File: config.mk
export PLATFORM = asap7
export DESIGN_NAME = regfile_wb_scheduler_flat
export DESIGN_NICKNAME = d
export VERILOG_FILES = /design/src/rtl/regfile_wb_scheduler_pkg.sv /design/src/rtl/regfile_wb_scheduler_if.sv /design/src/rtl/rr_arb2.sv /design/src/rtl/regfile_wb_scheduler.sv /design/src/flat_wrapper.sv
export SDC_FILE = /design/constraint.sdc
export NUM_CORES = 1
export LEC_CHECK = 0
export BUFFER_PORTS_ARGS = -buffer_cell BUFx4_ASAP7_75t_R
export CORE_ASPECT_RATIO = 1.5
export CORE_MARGIN = 1.2
export CORE_UTILIZATION = 40
export CORNER = WC
export CTS_CLUSTER_DIAMETER = 15
export DETAILED_ROUTE_END_ITERATION = 7
export PLACE_DENSITY = 0.73
export SYNTH_ARGS = -nofsm -noshare
export SYNTH_HDL_FRONTEND = slang
export SYNTH_HIERARCHICAL = 1
export SYNTH_MINIMUM_KEEP_SIZE = 0
export SYNTH_SLANG_ARGS = --single-unit
File: constraint.sdc
# times in ps, capacitances in fF
create_clock -name clk -period 640 [get_ports clk]
set_input_delay 128 -clock clk [delete_from_list [all_inputs] [get_ports clk]]
set_output_delay 128 -clock clk [all_outputs]
set_load 1 [all_outputs]
File: src/rtl/regfile_wb_scheduler_pkg.sv
// Shared constants and types for the register-file writeback scheduler.
package regfile_wb_scheduler_pkg;

    localparam int unsigned XLEN   = 32;
    localparam int unsigned NREGS  = 32;
    localparam int unsigned REG_AW = 5;

    // Writeback source identity; also the encoding of the arbiter's last-grant pointer.
    typedef enum logic {
        WB_ALU = 1'b0,
        WB_LSU = 1'b1
    } wb_src_t;

    // True for any register other than the hard-wired zero register x0.
    function automatic logic reg_is_live(input logic [REG_AW-1:0] addr);
        return addr != REG_AW'(0);
    endfunction

endpackage

File: src/rtl/regfile_wb_scheduler_if.sv
// Issue, writeback-request, register-file and scoreboard signals of the scheduler.
interface regfile_wb_scheduler_if #(
    parameter int unsigned XLEN  = regfile_wb_scheduler_pkg::XLEN,
    parameter int unsigned NREGS = regfile_wb_scheduler_pkg::NREGS
);
    import regfile_wb_scheduler_pkg::*;

    // Issue request and hazard response
    logic              issue_valid;
    logic [REG_AW-1:0] issue_rd;
    logic [REG_AW-1:0] issue_rs1;
    logic [REG_AW-1:0] issue_rs2;
    logic              issue_stall;

    // ALU writeback request
    logic              alu_valid;
    logic [REG_AW-1:0] alu_wa;
    logic [XLEN-1:0]   alu_wd;
    logic              alu_ready;

    // Load-unit writeback request
    logic              lsu_valid;
    logic [REG_AW-1:0] lsu_wa;
    logic [XLEN-1:0]   lsu_wd;
    logic              lsu_ready;

    // Register file write port and scoreboard view
    logic              rf_we;
    logic [REG_AW-1:0] rf_wa;
    logic [XLEN-1:0]   rf_wd;
    logic [NREGS-1:0]  busy;

    // Pipeline side: drives issue and writeback requests.
    modport master (
        output issue_valid, issue_rd, issue_rs1, issue_rs2,
        output alu_valid, alu_wa, alu_wd,
        output lsu_valid, lsu_wa, lsu_wd,
        input  issue_stall, alu_ready, lsu_ready,
        input  rf_we, rf_wa, rf_wd, busy
    );

    // Scheduler side.
    modport slave (
        input  issue_valid, issue_rd, issue_rs1, issue_rs2,
        input  alu_valid, alu_wa, alu_wd,
        input  lsu_valid, lsu_wa, lsu_wd,
        output issue_stall, alu_ready, lsu_ready,
        output rf_we, rf_wa, rf_wd, busy
    );

endinterface

File: src/rtl/rr_arb2.sv
// Two-requester round-robin arbiter (ALU vs LSU) with a one-bit last-grant pointer.
module rr_arb2
    import regfile_wb_scheduler_pkg::*;
(
    input  logic clk,
    input  logic rst,
    input  logic i_req_alu,
    input  logic i_req_lsu,
    output logic o_gnt_alu_c,
    output logic o_gnt_lsu_c
);

    wb_src_t r_last_grant;
    logic    w_any_grant;

    assign w_any_grant = o_gnt_alu_c | o_gnt_lsu_c;

    // Grant in the same cycle; on contention the side not granted last wins.
    always_comb begin
        o_gnt_alu_c = 1'b0;
        o_gnt_lsu_c = 1'b0;
        if (i_req_alu && i_req_lsu) begin
            if (r_last_grant == WB_LSU) begin
                o_gnt_alu_c = 1'b1;
            end else begin
                o_gnt_lsu_c = 1'b1;
            end
        end else if (i_req_alu) begin
            o_gnt_alu_c = 1'b1;
        end else if (i_req_lsu) begin
            o_gnt_lsu_c = 1'b1;
        end
    end

    // Pointer moves only on a grant; reset value makes the ALU win first contention.
    always_ff @(posedge clk or posedge rst) begin
        if (rst) begin
            r_last_grant <= WB_LSU;
        end else if (w_any_grant) begin
            r_last_grant <= o_gnt_lsu_c ? WB_LSU : WB_ALU;
        end
    end

endmodule

File: src/rtl/regfile_wb_scheduler.sv
// Writeback port scheduler: arbitrates ALU/LSU writes onto the register file
// and keeps a pending-write scoreboard that stalls hazardous issues.
module regfile_wb_scheduler #(
    parameter int unsigned XLEN  = regfile_wb_scheduler_pkg::XLEN,
    parameter int unsigned NREGS = regfile_wb_scheduler_pkg::NREGS
) (
    input  logic                 clk,
    input  logic                 reset,
    regfile_wb_scheduler_if.slave bus
);
    import regfile_wb_scheduler_pkg::*;

    logic              w_gnt_alu;
    logic              w_gnt_lsu;
    logic              w_rf_we;
    logic [REG_AW-1:0] w_rf_wa;
    logic [XLEN-1:0]   w_rf_wd;

    logic              w_rs1_hit;
    logic              w_rs2_hit;
    logic              w_rd_hit;
    logic              w_stall;
    logic              w_set;
    logic              w_clr;

    logic [NREGS-1:0]  r_busy;
    logic [NREGS-1:0]  w_busy_nxt;

    rr_arb2 u_arb (
        .clk         (clk),
        .rst         (reset),
        .i_req_alu   (bus.alu_valid),
        .i_req_lsu   (bus.lsu_valid),
        .o_gnt_alu_c (w_gnt_alu),
        .o_gnt_lsu_c (w_gnt_lsu)
    );

    // Steer the granted requester onto the write port; idle port reads all zero.
    always_comb begin
        w_rf_we = 1'b0;
        w_rf_wa = '0;
        w_rf_wd = '0;
        if (w_gnt_alu) begin
            w_rf_we = 1'b1;
            w_rf_wa = bus.alu_wa;
            w_rf_wd = bus.alu_wd;
        end else if (w_gnt_lsu) begin
            w_rf_we = 1'b1;
            w_rf_wa = bus.lsu_wa;
            w_rf_wd = bus.lsu_wd;
        end
    end

    // RAW/WAW hazard detect against the registered scoreboard only (no bypass).
    always_comb begin
        w_rs1_hit = reg_is_live(bus.issue_rs1) && r_busy[bus.issue_rs1];
        w_rs2_hit = reg_is_live(bus.issue_rs2) && r_busy[bus.issue_rs2];
        w_rd_hit  = reg_is_live(bus.issue_rd)  && r_busy[bus.issue_rd];
        w_stall   = bus.issue_valid && (w_rs1_hit || w_rs2_hit || w_rd_hit);
        w_set     = bus.issue_valid && !w_stall && reg_is_live(bus.issue_rd);
        w_clr     = w_rf_we && reg_is_live(w_rf_wa);
    end

    // Next scoreboard: clear the written register, then set the issued one so a same-register set wins.
    always_comb begin
        w_busy_nxt = r_busy;
        if (w_clr) begin
            w_busy_nxt[w_rf_wa] = 1'b0;
        end
        if (w_set) begin
            w_busy_nxt[bus.issue_rd] = 1'b1;
        end
        w_busy_nxt[0] = 1'b0;
    end

    // Scoreboard register; reset drops every pending write immediately.
    always_ff @(posedge clk or posedge reset) begin
        if (reset) begin
            r_busy <= '0;
        end else begin
            r_busy <= w_busy_nxt;
        end
    end

    assign bus.alu_ready   = w_gnt_alu;
    assign bus.lsu_ready   = w_gnt_lsu;
    assign bus.rf_we       = w_rf_we;
    assign bus.rf_wa       = w_rf_wa;
    assign bus.rf_wd       = w_rf_wd;
    assign bus.issue_stall = w_stall;
    assign bus.busy        = r_busy;

endmodule

File: src/flat_wrapper.sv
// flat-port wrapper written by rule: the top's interface ports become plain ports
module regfile_wb_scheduler_flat import regfile_wb_scheduler_pkg::*;
#(
    parameter int unsigned XLEN  = regfile_wb_scheduler_pkg::XLEN,
    parameter int unsigned NREGS = regfile_wb_scheduler_pkg::NREGS
)
  (clk, reset, bus_issue_valid, bus_issue_rd, bus_issue_rs1, bus_issue_rs2, bus_alu_valid, bus_alu_wa, bus_alu_wd, bus_lsu_valid, bus_lsu_wa, bus_lsu_wd, bus_issue_stall, bus_alu_ready, bus_lsu_ready, bus_rf_we, bus_rf_wa, bus_rf_wd, bus_busy);
  regfile_wb_scheduler_if #(.XLEN(XLEN), .NREGS(NREGS)) bus_i ();
  input  logic clk;
  input  logic reset;
  input wire logic [$bits(bus_i.issue_valid)-1:0] bus_issue_valid;
  input wire logic [$bits(bus_i.issue_rd)-1:0] bus_issue_rd;
  input wire logic [$bits(bus_i.issue_rs1)-1:0] bus_issue_rs1;
  input wire logic [$bits(bus_i.issue_rs2)-1:0] bus_issue_rs2;
  input wire logic [$bits(bus_i.alu_valid)-1:0] bus_alu_valid;
  input wire logic [$bits(bus_i.alu_wa)-1:0] bus_alu_wa;
  input wire logic [$bits(bus_i.alu_wd)-1:0] bus_alu_wd;
  input wire logic [$bits(bus_i.lsu_valid)-1:0] bus_lsu_valid;
  input wire logic [$bits(bus_i.lsu_wa)-1:0] bus_lsu_wa;
  input wire logic [$bits(bus_i.lsu_wd)-1:0] bus_lsu_wd;
  output wire logic [$bits(bus_i.issue_stall)-1:0] bus_issue_stall;
  output wire logic [$bits(bus_i.alu_ready)-1:0] bus_alu_ready;
  output wire logic [$bits(bus_i.lsu_ready)-1:0] bus_lsu_ready;
  output wire logic [$bits(bus_i.rf_we)-1:0] bus_rf_we;
  output wire logic [$bits(bus_i.rf_wa)-1:0] bus_rf_wa;
  output wire logic [$bits(bus_i.rf_wd)-1:0] bus_rf_wd;
  output wire logic [$bits(bus_i.busy)-1:0] bus_busy;
  assign bus_i.issue_valid = bus_issue_valid;
  assign bus_i.issue_rd = bus_issue_rd;
  assign bus_i.issue_rs1 = bus_issue_rs1;
  assign bus_i.issue_rs2 = bus_issue_rs2;
  assign bus_i.alu_valid = bus_alu_valid;
  assign bus_i.alu_wa = bus_alu_wa;
  assign bus_i.alu_wd = bus_alu_wd;
  assign bus_i.lsu_valid = bus_lsu_valid;
  assign bus_i.lsu_wa = bus_lsu_wa;
  assign bus_i.lsu_wd = bus_lsu_wd;
  assign bus_issue_stall = bus_i.issue_stall;
  assign bus_alu_ready = bus_i.alu_ready;
  assign bus_lsu_ready = bus_i.lsu_ready;
  assign bus_rf_we = bus_i.rf_we;
  assign bus_rf_wa = bus_i.rf_wa;
  assign bus_rf_wd = bus_i.rf_wd;
  assign bus_busy = bus_i.busy;
  regfile_wb_scheduler #(.XLEN(XLEN), .NREGS(NREGS)) u_core (.clk(clk), .reset(reset), .bus(bus_i));
endmodule
==> results of run 1 <==
==> Yosys cell counts (2+ instances only) <==
library cell             number  area, µm²
NAND2x1_ASAP7_75t_R          24      2.100
TIEHIx1_ASAP7_75t_R           2    0.08748
BUFx3_ASAP7_75t_R             7     0.6124
OR3x1_ASAP7_75t_R             2     0.1750
AO222x2_ASAP7_75t_R           4     0.6998
NOR2x1_ASAP7_75t_R           23      2.012
AOI22x1_ASAP7_75t_R           3     0.4374
OA211x2_ASAP7_75t_R          25      2.916
DFFASRHQNx1_ASAP7_75t_R      32      12.13
AOI21x1_ASAP7_75t_R          35      4.082
AO21x2_ASAP7_75t_R           30      3.062
AND3x1_ASAP7_75t_R           47      4.112
BUFx2_ASAP7_75t_R            15      1.094
AO22x1_ASAP7_75t_R           32      4.199
AO21x1_ASAP7_75t_R           26      2.274
INVx1_ASAP7_75t_R            55      2.406
OR4x1_ASAP7_75t_R             9     0.9185
AND2x2_ASAP7_75t_R            9     0.7873
OA21x2_ASAP7_75t_R           10      1.021
AND4x1_ASAP7_75t_R            8     0.8165
AO221x1_ASAP7_75t_R           3     0.4374
BUFx6f_ASAP7_75t_R            3     0.4374
==> repair_timing <==
| item | 4_1_cts | 5_1_grt |
|---|---|---|
| gates resized for setup | 6 | 3 |
| setup endpoints to repair | 1 | 2 |
| pin swaps | 5 | 0 |
| setup buffers | 19 | 0 |
==> logic make-up after synthesis <==
group                  count (synthesis)  synth area share, %
other                                  3               0.2744
and+or+nand+nor                      126                23.87
DFF                                   32                25.37
AOI/OAI and AO/OA                    170                40.61
buffers and inverters                 82                9.878
==> critical path, stage by stage, from the launching register on <==
cell and delay [ps]:
DFFASRHQNx1_ASAP7_75t_R 115, NOR2x1_ASAP7_75t_R 28, AO21x1_ASAP7_75t_R 37, AO222x2_ASAP7_75t_R 61, OR4x1_ASAP7_75t_R 58, OA211x2_ASAP7_75t_R 61
NOR2x2_ASAP7_75t_R 20, AOI21x1_ASAP7_75t_R 17, BUFx4f_ASAP7_75t_R 32
==> power by group through the flow <==
stage	Clock (mW)	Combinational [mW]	Sequential, mW
finish	0.0324	0.176	0.0830
global route	0.0342	0.184	0.0841
CTS	0.0327	0.176	0.0825
detailed placement	0	0.161	0.0877
global placement	0	0.159	0.0875
floorplan	0	0.0974	0.0846
==> path summary, 6_finish.rpt <==
kind	end	slack (ps)	cells past startpoint
setup / recovery	bus_issue_stall	3	8
setup reg to reg	u_core/bus.busy[25]$_DFF_PP0_	76	8
min in group clk	u_core/u_arb/r_last_grant$_DFFE_PP1P_	88	3
max in group asynchronous	u_core/bus.busy[27]$_DFF_PP0_	482	2
hold reg to reg	u_core/bus.busy[30]$_DFF_PP0_	114	2
hold / removal	u_core/u_arb/r_last_grant$_DFFE_PP1P_	52	2
==> state kept, by name (all words and copies together) (netlist names) <==
register	flops
u_core/u_arb/r_last_grant	1
u_core/bus.busy	31
==> layout make-up <==
class / instances / area, µm²
flip-flops and latches: 32 / 12.13
fillers: 679 / 46.64
well taps: 98 / 2.858
clock buffers: 8 / 0.8311
inverters: 56 / 2.537
repair buffers: 203 / 19.89
tie cells: 33 / 1.443
multi-input cells: 296 / 30.84
==> per-stage QoR <==
stage	hold WS [ps]	total power [mW]	instances	TNS, ps	util [%]
global route	49.20	0.3020	726	-4.222	60.19
finish	52.26	0.2917	726	0	60.19
global placement	111.0	0.2466	699	-174.0	58.14
floorplan	97.95	0.1820	443	0	-
detailed placement	111.6	0.2483	699	-334.3	58.14
CTS	51.41	0.2911	726	0	60.15
==> layer usage <==
layer	vias to the layer above	share of wire, %
M7	-	0
M6	0	0
M5	0	3.9
M4	49	17
M3	455	49
M2	2663	31
M1	1885	-
==> results.tsv, run 1 <==
stage	metric	value	unit
floorplanning	core-area	117.2	µm²
sta	final-setup-viol-count	0	
final_layout	design_area	70.52	µm²
sta	final_min_period_over_clock_period	99.57	%
drt	detailroute.via_count	5052	
drt	antenna_violating_nets_post_route	0	
logic_synthesis	synthesized_cell_area	47.82	µm²
pwr	powerDensity	4136	mW/mm²
pwr	vdd.ir_drop.worst	1.198	mV
pwr	power.sequential.fraction	28.5	%
final_layout	final_net_count	721	
cts	clk_latency	78	ps
sta	rsz0062_at_grt	true	
logic_synthesis	yosysSeqAreaShare	25.37	%
drt	vias_per_cell	6.959	
final_layout	fraction_of_layout_cells_with_a_size_suffix_above_1	47.45	%
final_layout	synthToLayoutAreaGrowth	47.47	%
pwr	power_frac_clock	11.1	%
final_layout	layout_commonest_cell	BUFx4_ASAP7_75t_R	
drt	m2Wirelength	497	µm
floorplanning	die_area	178.9	µm²
worst_hold_path	holdCritPathClass	in2async	
pwr	internal_power	0.1835	mW
drt	initialDrtViolationCount	147	
pwr	power.static_leakage	815.1	nW
critical_path	cp-end-kind	output pin	
critical_path	crit_start	u_core/bus.busy[28]$_DFF_PP0_	
drt	route.detailed.wl_per_inst	2.236	µm
cts	path_clk_slew	30	ps
pwr	power_switching	0.1074	mW
outcome	outcome	completed	
global_route	pin_count_of_the_biggest_net_entering_global_routing	40	
logic_synthesis	yosysUniqueCellTypes	31	
placement	instance_area_after_placement	68.12	µm²
global_route	globalRoutem3Util	22.97	%
logic_synthesis	netlist_instances	413	
drt	routed_wirelength	1623	µm
global_route	grt_busiest_layer	M3	
pwr	sw_frac_of_total	36.82	%
placement	gp_congestion	0.6181	
placement	port_buffers	165	
global_route	groute.layer.m4.usage	7.136	%
logic_synthesis	ys_seq_elements	32	
placement	pre_cts_slack	-13.52	ps
sta	finalWorstPathRequiredPeriod	637.3	ps
drt	route.detailed.drc	0	
floorplanning	die-height	15.79	µm
cts	clkSinkCount	32	
critical_path	cp_data_required_time	512	ps
cts	numCtsBuffers	5	
placement	detailed_place_hpwl	1352	µm
critical_path	crit_path_max_fanout	4	
global_route	track_usage	10.94	%
sta	fin_skew	4.506	ps
job	max_capacitance_violation_count	0	
logic_synthesis	synthArstFlopShare	100.0	%
cts	htree_depth	2	
cts	ctsLongestPathBuffers	2	
drt	drt_pre_antenna_iters	4	
logic_synthesis	synthesis.yosys.warnings	34	
final_layout	layout_common_cells	BUFx4_ASAP7_75t_R (168), INVx1_ASAP7_75t_R (50), AND3x1_ASAP7_75t_R (47), AOI21x1_ASAP7_75t_R (35)	
drt	dr_wl_m3	790	µm
cts	clock_tree_from_tritoncts	done	
logic_synthesis	syn-mean-instance-area	0.1158	µm²
critical_path	timing.critical_path.arrival	509	ps
floorplanning	rows	49	
floorplanning	start_util	40.82	%
drt	wl_m4	270	µm
sta	max_freq	1569	MHz
cts	hold_buffers	0	
global_route	via_count_of_the_first_global_routing_pass	4793	
critical_path	worst_setup_path_start_kind	flop	
global_route	globalRoute.totalOverflow	0	
sta	worst_slew_margin_rel	35.16	%
floorplanning	die_width	11.33	µm
sta	maxSlewViolCount	0	
pwr	power_frac_comb	60.4	%
floorplanning	ioPinCount	167	
logic_synthesis	synth-main-ff-cell	DFFASRHQNx1_ASAP7_75t_R	
critical_path	timing.setup.critical_path_class	reg2out	
sta	hold_violations	0	
global_route	grt_first_pass_wirelength	2452	µm
sta	timing_worst_slew_pin_value	207.5	ps
final_layout	antenna-diode-count	0	
sta	worst_slack	2.741	ps
critical_path	reg2reg_from	u_core/bus.busy[28]$_DFF_PP0_	
global_route	gr-usage-m2	19.81	%
cts	clock_tree.root_cell	BUFx4_ASAP7_75t_R	
(Power assumes the default switching activity.)
==> run 2: changes to the inputs <==
CORE_MARGIN = 0.75   (was 1.2)
RECOVER_POWER = 25   (was unset)
==> results.tsv, run 2 (synthesis gave the netlist of run 1 again) <==
stage	metric	value	unit	change
cts	clk_latency	79	ps	about the same
placement	detailed_place_hpwl	1286	µm	-4.9%
placement	dp.cells	697		-0.29%
outcome	violations	max-slew violations, negative setup slack		
final_layout	fillerInstances	715		+5.3%
floorplanning	core-area	117.9	µm²	+0.61%
sta	maxSlewViolCount	32		+32
floorplanning	die_width	10.43	µm	-7.9%
drt	detailroute.via_count	4980		-1.4%
sta	final-setup-viol-count	1		+1
sta	worst_slew_margin_rel	-31.95	%	-67 points
floorplanning	die_area	155.3	µm²	-13%
floorplanning	start_util	40.57	%	-0.25 points
drt	vias_per_cell	6.888		-1.0%
critical_path	ff2ff_setup_slack	72	ps	-4 ps
global_route	track_usage	11.97	%	+1.0 points
critical_path	worst_setup_path_start_kind	flop		
sta	max_freq	1556	MHz	-0.84%
final_layout	layout_common_cells	BUFx4_ASAP7_75t_R (169), INVx1_ASAP7_75t_R (55), AND3x1_ASAP7_75t_R (47), AOI21x1_ASAP7_75t_R (35)		
cts	ctsLongestPathBuffers	2		unchanged
final_layout	synthToLayoutAreaGrowth	47.04	%	
sta	worst_slack	-2.663	ps	-5.404 ps
cts	clock_tree_from_tritoncts	done		
sta	hold_violations	0		unchanged
cts	htree_depth	2		unchanged
final_layout	fraction_of_layout_cells_with_a_size_suffix_above_1	46.40	%	-1.1 points
drt	initialDrtViolationCount	182		+24%
pwr	total_power	0.2974	mW	+2.0%
drt	wl_m4	223	µm	-17%
pwr	vdd.ir_drop.worst	1.412	mV	+18%
final_layout	largest_reg_flops	31		unchanged
critical_path	crit_path_max_fanout	4		unchanged
worst_hold_path	holdCritPathClass	in2async		
sta	fin_skew	4.875	ps	+0.3693 ps
final_layout	final_net_count	718		-0.42%
drt	drt_pre_antenna_iters	6		+2
critical_path	reg2reg_to	u_core/bus.busy[19]$_DFF_PP0_		
sta	finalWorstPathRequiredPeriod	642.7	ps	+5.404 ps
final_layout	area.sequential	12.13	µm²	unchanged
global_route	via_count_of_the_first_global_routing_pass	4683		-2.3%
critical_path	reg2reg_from	u_core/bus.busy[25]$_DFF_PP0_		
global_route	globalRoute.totalOverflow	0		unchanged
drt	routed_wirelength	1552	µm	-4.4%
floorplanning	die-height	14.89	µm	-5.7%
sta	fin_hold_ws	51.63	ps	-0.6284 ps
critical_path	timing.setup.critical_path_class	reg2out		
sta	final_min_period_over_clock_period	100.4	%	+0.84 points
pwr	powerDensity	4229	mW/mm²	+2.3%
cts	clock_tree.root_cell	BUFx4_ASAP7_75t_R		
cts	path_clk_slew	30	ps	about the same
drt	route.detailed.wl_per_inst	2.147	µm	-4.0%
critical_path	worstRegToRegCells	8		unchanged
sta	fin_tns_setup	-2.663	ps	-2.663 ps
cts	hold_buffers	0		unchanged
drt	dr_wl_m3	810	µm	+2.5%
drt	route.detailed.drc	0		unchanged
placement	gp_congestion	0.6011		-2.8%
placement	port_buffers	165		unchanged
global_route	grt_first_pass_wirelength	2375	µm	-3.1%
global_route	pin_count_of_the_biggest_net_entering_global_routing	40		unchanged
sta	rsz0062_at_grt	true		
final_layout	multiInputGateArea	30.84	µm²	unchanged
floorplanning	ioPinCount	167		unchanged
cts	numCtsBuffers	5		unchanged
pwr	power.static_leakage	810.1	nW	-0.61%
final_layout	stdcell_count	723		-0.41%
outcome	outcome	finished, violations left		
placement	instance_area_after_placement	67.90	µm²	-0.32%
critical_path	cp-end-kind	output pin		
drt	m2Wirelength	480	µm	-3.4%
final_layout	design_area	70.32	µm²	-0.29%
critical_path	cp_data_required_time	512	ps	about the same
final_layout	antenna-diode-count	0		unchanged
drt	antenna_violating_nets_post_route	0		unchanged
cts	clkSinkCount	32		unchanged
critical_path	timing.critical_path.arrival	515	ps	+5 ps
floorplanning	rows	49		unchanged
job	max_capacitance_violation_count	0		unchanged
sta	timing_worst_slew_pin_value	422.2	ps	+214.8 ps
final_layout	layout_commonest_cell	BUFx4_ASAP7_75t_R		
run 2: cell count changes in the layout (fill, tap and decap cells not counted):
cell	change
INVx2_ASAP7_75t_R	-5
BUFx3_ASAP7_75t_R	-6
BUFx2_ASAP7_75t_R	+2
BUFx4f_ASAP7_75t_R	-1
BUFx6f_ASAP7_75t_R	-1
INVx1_ASAP7_75t_R	+5
BUFx10_ASAP7_75t_R	+2
BUFx4_ASAP7_75t_R	+1
run 2: layout make-up:
class | instances | area share (%)
repair buffers | 200 | 27.72
clock buffers | 8 | 1.555
well taps | 98 | 4.064
multi-input cells | 296 | 43.85
flip-flops and latches | 32 | 17.25
tie cells | 33 | 2.053
inverters | 56 | 3.504
run 2: where the power goes:
group          internal [mW]  switching, mW  leakage (nW)
Sequential            0.0643         0.0196          76.6
Combinational          0.100         0.0716           714
Clock                 0.0253         0.0158          20.0
Total                  0.190          0.107           810
run 2: stage by stage:
stage | setup WS (ps) | utilization, %
final | -2.663 | 59.65
after global routing | -12.09 | 59.65
after CTS | -1.144 | 59.42
after detailed placement | -8.073 | 57.60
after global placement | -5.226 | 57.60
after floorplan | 29.21 | -
run 2: how the worst max path moves through the flow:
stage | from | end | slack (ps) | cells past startpoint
floorplan | bus_issue_rd[1] | bus_issue_stall | 29 | 10
global placement | bus_issue_rs1[1] | bus_issue_stall | -5 | 9
detailed placement | bus_issue_rs1[1] | bus_issue_stall | -8 | 9
CTS | u_core/bus.busy[25]$_DFF_PP0_ | bus_issue_stall | -1 | 8
global route | u_core/bus.busy[29]$_DFF_PP0_ | bus_issue_stall | -12 | 8
finish | u_core/bus.busy[25]$_DFF_PP0_ | bus_issue_stall | -3 | 8
run 2: what timing repair did:
item	in CTS	in global routing
endpoints found under the setup margin	1	1
pin swaps	5	0
resized for setup	2	0
hold endpoints to repair	0	0
setup buffers	14	4
run 2: metal layers:
layer | vias up | track usage (%) | part of all wire, %
M6 | 0 | 0 | 0
M5 | 0 | 2.861 | 2.4
M4 | 46 | 6.544 | 14
M2 | 2626 | 21.61 | 31
M7 | - | 0 | 0
M3 | 429 | 26.76 | 52
M1 | 1879 | - | -
run 2: worst max-delay path, stage by stage (launching register included):
cell and delay (ps):
DFFASRHQNx1_ASAP7_75t_R 118, NOR2x1_ASAP7_75t_R 29, AO21x1_ASAP7_75t_R 36, AO222x2_ASAP7_75t_R 64, OR4x1_ASAP7_75t_R 57, OA211x2_ASAP7_75t_R 61
NOR2x2_ASAP7_75t_R 19, AOI21x1_ASAP7_75t_R 17, BUFx4f_ASAP7_75t_R 32
==> run 3: changes to the inputs <==
CORE_MARGIN = unset   (was 0.75)
MAX_ROUTING_LAYER = M5   (was unset)
PLACE_DENSITY = 0.71   (was 0.73)
SYNTH_HIERARCHICAL = unset   (was 1)
SYNTH_MINIMUM_KEEP_SIZE = unset   (was 0)
==> results.tsv, run 3 <==
stage	metric	value	unit	change
outcome	outcome	finished, violations left		
outcome	violations	max-slew violations, negative setup slack		
logic_synthesis	compound_gate_fraction_of_synth_area	35.63	%	-5.0 points
critical_path	worstRegToRegCells	10		+2
critical_path	timing.critical_path.arrival	542	ps	+27 ps
global_route	globalRoute.totalOverflow	0		unchanged
sta	fin_skew	5.041	ps	+0.1657 ps
floorplanning	die_area	184.3	µm²	+19%
logic_synthesis	synthTopCellsByCount	BUFx2_ASAP7_75t_R (64), INVx1_ASAP7_75t_R (56), AO32x1_ASAP7_75t_R (40), NAND2x1_ASAP7_75t_R (39), AO21x1_ASAP7_75t_R (37)		
final_layout	antenna-diode-count	0		unchanged
sta	worst_slew_margin_rel	-36.42	%	-4.5 points
global_route	pin_count_of_the_biggest_net_entering_global_routing	34		-15%
drt	route.detailed.wl_per_inst	2.280	µm	+6.2%
pwr	powerDensity	4137	mW/mm²	-2.2%
logic_synthesis	synth_comb_area_leader	compound AO/OA/AOI/OAI gates		
global_route	groute.layer.m4.usage	3.818	%	-2.7 points
worst_hold_path	hold_path_startpoint	bus_alu_valid		
sta	fin_hold_ws	71.43	ps	+19.79 ps
floorplanning	core-area	131.9	µm²	+12%
sta	maxSlewViolCount	33		+3.1%
pwr	total_power	0.3073	mW	+3.3%
critical_path	ff2ff_setup_slack	64	ps	-8 ps
logic_synthesis	ys_seq_elements	32		unchanged
critical_path	timing.critical_path.cells	NAND2x1 > OA211x2 > OA21x2 > OR5x1 > OR5x1 > OA21x2 > BUFx6f		
pwr	power_frac_comb	63.1	%	+5.2 points
logic_synthesis	synth-main-ff-cell	DFFASRHQNx1_ASAP7_75t_R		
global_route	globalRoutem3Util	26.27	%	-0.49 points
global_route	grt_busiest_layer	M3		
floorplanning	die-height	16.13	µm	+8.3%
logic_synthesis	most_numerous_cell_in_the_yosys_netlist	BUFx2_ASAP7_75t_R		
drt	vias_per_cell	7.149		+3.8%
drt	detailroute.via_count	5512		+11%
critical_path	critical_path.top_delay_family	simple AND/OR/NAND/NOR gates		
critical_path	cp-end-kind	output pin		
sta	rsz0062_at_grt	true		
logic_synthesis	synth_top_cells_by_area	DFFASRHQNx1_ASAP7_75t_R (23%), BUFx2_ASAP7_75t_R (8.8%), AO32x1_ASAP7_75t_R (8.8%)		
final_layout	synthToLayoutAreaGrowth	39.41	%	
floorplanning	die_width	11.42	µm	+9.5%
worst_hold_path	holdCritPathClass	in2reg		
placement	detailed_place_hpwl	1473	µm	+15%
drt	initialDrtViolationCount	131		-28%
pwr	vdd.ir_drop.worst	1.400	mV	-0.85%
critical_path	reg2reg_from	u_core.bus.busy[17]$_DFF_PP0_		
logic_synthesis	syn-mean-instance-area	0.1117	µm²	-3.5%
cts	clock_tree_from_tritoncts	done		
final_layout	layout_commonest_cell	BUFx4_ASAP7_75t_R		
pwr	power_frac_clock	10.8	%	-3.0 points
sta	max_freq	1494	MHz	-4.0%
critical_path	reg2reg_to	u_core.bus.busy[30]$_DFF_PP0_		
sta	timing_worst_slew_pin_value	436.5	ps	+14.29 ps
final_layout	final_util	56.30	%	-3.4 points
cts	htree_depth	2		unchanged
critical_path	crit_slowest_cell	DFFASRHQNx1_ASAP7_75t_R		
cts	ctsLongestPathBuffers	2		unchanged
logic_synthesis	synthDominantCellAreaShare	22.77	%	-2.6 points
placement	gp_congestion	0.7188		+20%
drt	route.detailed.drc	0		unchanged
global_route	via_count_of_the_first_global_routing_pass	5366		+15%
worst_hold_path	worstHoldEndpoint	u_core.u_arb.r_last_grant$_DFFE_PP1P_		
cts	clock_tree.root_cell	BUFx4_ASAP7_75t_R		
critical_path	cp_data_required_time	512	ps	about the same
cts	clkSinkCount	32		unchanged
sta	final_min_period_over_clock_period	104.6	%	+4.2 points
sta	final-setup-viol-count	1		unchanged
logic_synthesis	yosysSeqAreaShare	22.77	%	-2.6 points
placement	port_buffers	165		unchanged
final_layout	largest_reg_flops	31		unchanged
critical_path	crit_path_max_fanout	4		unchanged
pwr	power.sequential.fraction	26.1	%	-2.1 points
logic_synthesis	yosysUniqueCellTypes	29		-6.5%
critical_path	worstPathBufferInverterCount	1		unchanged
floorplanning	ioPinCount	167		unchanged
cts	path_clk_slew	31	ps	about the same
logic_synthesis	yosysTopAreaCell	DFFASRHQNx1_ASAP7_75t_R		
logic_synthesis	yosys.area_share.simple	25.73	%	+1.9 points
sta	hold_violations	0		unchanged
global_route	grt_first_pass_wirelength	2698	µm	+14%
logic_synthesis	synthesized_cell_area	53.28	µm²	+11%
logic_synthesis	synth_xor_xnor_area_share	0	%	unchanged
critical_path	timing.setup.critical_path_class	reg2out		
final_layout	fraction_of_layout_cells_with_a_size_suffix_above_1	46.48	%	+0.077 points
cts	numCtsBuffers	5		unchanged
worst_hold_path	hold_depth	2		
floorplanning	rows	52		+6.1%
drt	routed_wirelength	1758	µm	+13%
floorplanning	start_util	40.38	%	-0.18 points
drt	drt_pre_antenna_iters	4		-2
placement	pre_cts_slack	-60.66	ps	-52.59 ps
pwr	internal_power	0.1881	mW	-0.76%
logic_synthesis	synthesis.yosys.warnings	1		-97%
pwr	power.static_leakage	857.5	nW	+5.8%
critical_path	worst_setup_path_start_kind	flop		
global_route	gr-usage-m2	20.70	%	-0.91 points
final_layout	final_net_count	760		+5.8%
final_layout	layout_common_cells	BUFx4_ASAP7_75t_R (168), INVx1_ASAP7_75t_R (56), BUFx2_ASAP7_75t_R (51), AO32x1_ASAP7_75t_R (40), NAND2x1_ASAP7_75t_R (39)		
critical_path	critical_path.max_stage_delay	121	ps	+3 ps
pwr	power_switching	0.1183	mW	+11%
cts	hold_buffers	0		unchanged
sta	worst_slack	-29.53	ps	-26.87 ps
global_route	track_usage	14.77	%	+2.8 points
pwr	sw_frac_of_total	38.50	%	+2.5 points
cts	clk_latency	79	ps	about the same
sta	finalWorstPathRequiredPeriod	669.5	ps	+26.87 ps
logic_synthesis	area_share_of_fa_ha_maj_cells_after_synthesis	0	%	unchanged
logic_synthesis	synthArstFlopShare	100.0	%	unchanged
logic_synthesis	netlist_instances	477		+15%
drt	antenna_violating_nets_post_route	0		unchanged
job	max_capacitance_violation_count	0		unchanged
## run 3: metrics by stage
stage                     instance area [µm²]  instances  setup TNS [ps]
final                                   74.27        771          -29.53
after CTS                               74.29        771          -30.56
after global routing                    74.27        771          -40.93
after floorplan                         54.95        508          -11.60
after global placement                  72.39        751          -102.8
after detailed placement                72.39        751          -167.0
## run 3: cell type report
class,count,area (µm²)
repair buffers,226,21.70
flip-flops and latches,32,12.13
fillers,746,57.65
multi-input cells,312,32.69
tie cells,33,1.443
well taps,104,3.033
inverters,56,2.449
clock buffers,8,0.8311
## run 3: what timing repair did
item | in CTS | in global routing
setup buffers | 12 | 0
endpoints found under the setup margin | 1 | 1
gates resized for setup | 6 | 0
pin swaps | 7 | 2
hold endpoints to repair | 0 | 0
## run 3: per-layer routing
metal	part of all wire [%]	wire length [µm]	vias to the layer above
M7	0	0	-
M6	0	0	0
M5	4.2	73	0
M4	11	198	79
M3	54	957	486
M2	30	527	2891
M1	-	-	2056
## run 3: logic make-up after synthesis
group,count (synthesis)
AO/OA/AOI/OAI,165
AND/OR/NAND/NOR,147
flip-flops,32
other,2
buffers and inverters,131
## run 3: worst max path at each step
stage / endpoint / startpoint / cells past startpoint / slack, ps
6_report: bus_issue_stall / u_core.bus.busy[25]$_DFF_PP0_ / 7 / -30
2_1_floorplan: bus_issue_stall / bus_issue_rd[0] / 10 / -12
4_1_cts: bus_issue_stall / u_core.bus.busy[21]$_DFF_PP0_ / 8 / -31
5_1_grt: bus_issue_stall / u_core.bus.busy[21]$_DFF_PP0_ / 8 / -41
3_5_place_dp: bus_issue_stall / bus_issue_rd[0] / 9 / -61
3_3_place_gp: bus_issue_stall / bus_issue_rd[0] / 9 / -57
## run 3: power by group through the flow
stage / clock (mW) / combinational (mW) / sequential, mW
5_1_grt: 0.0343 / 0.202 / 0.0811
2_1_floorplan: 0 / 0.112 / 0.0827
4_1_cts: 0.0331 / 0.194 / 0.0799
6_report: 0.0331 / 0.194 / 0.0802
3_3_place_gp: 0 / 0.179 / 0.0838
3_5_place_dp: 0 / 0.181 / 0.0837
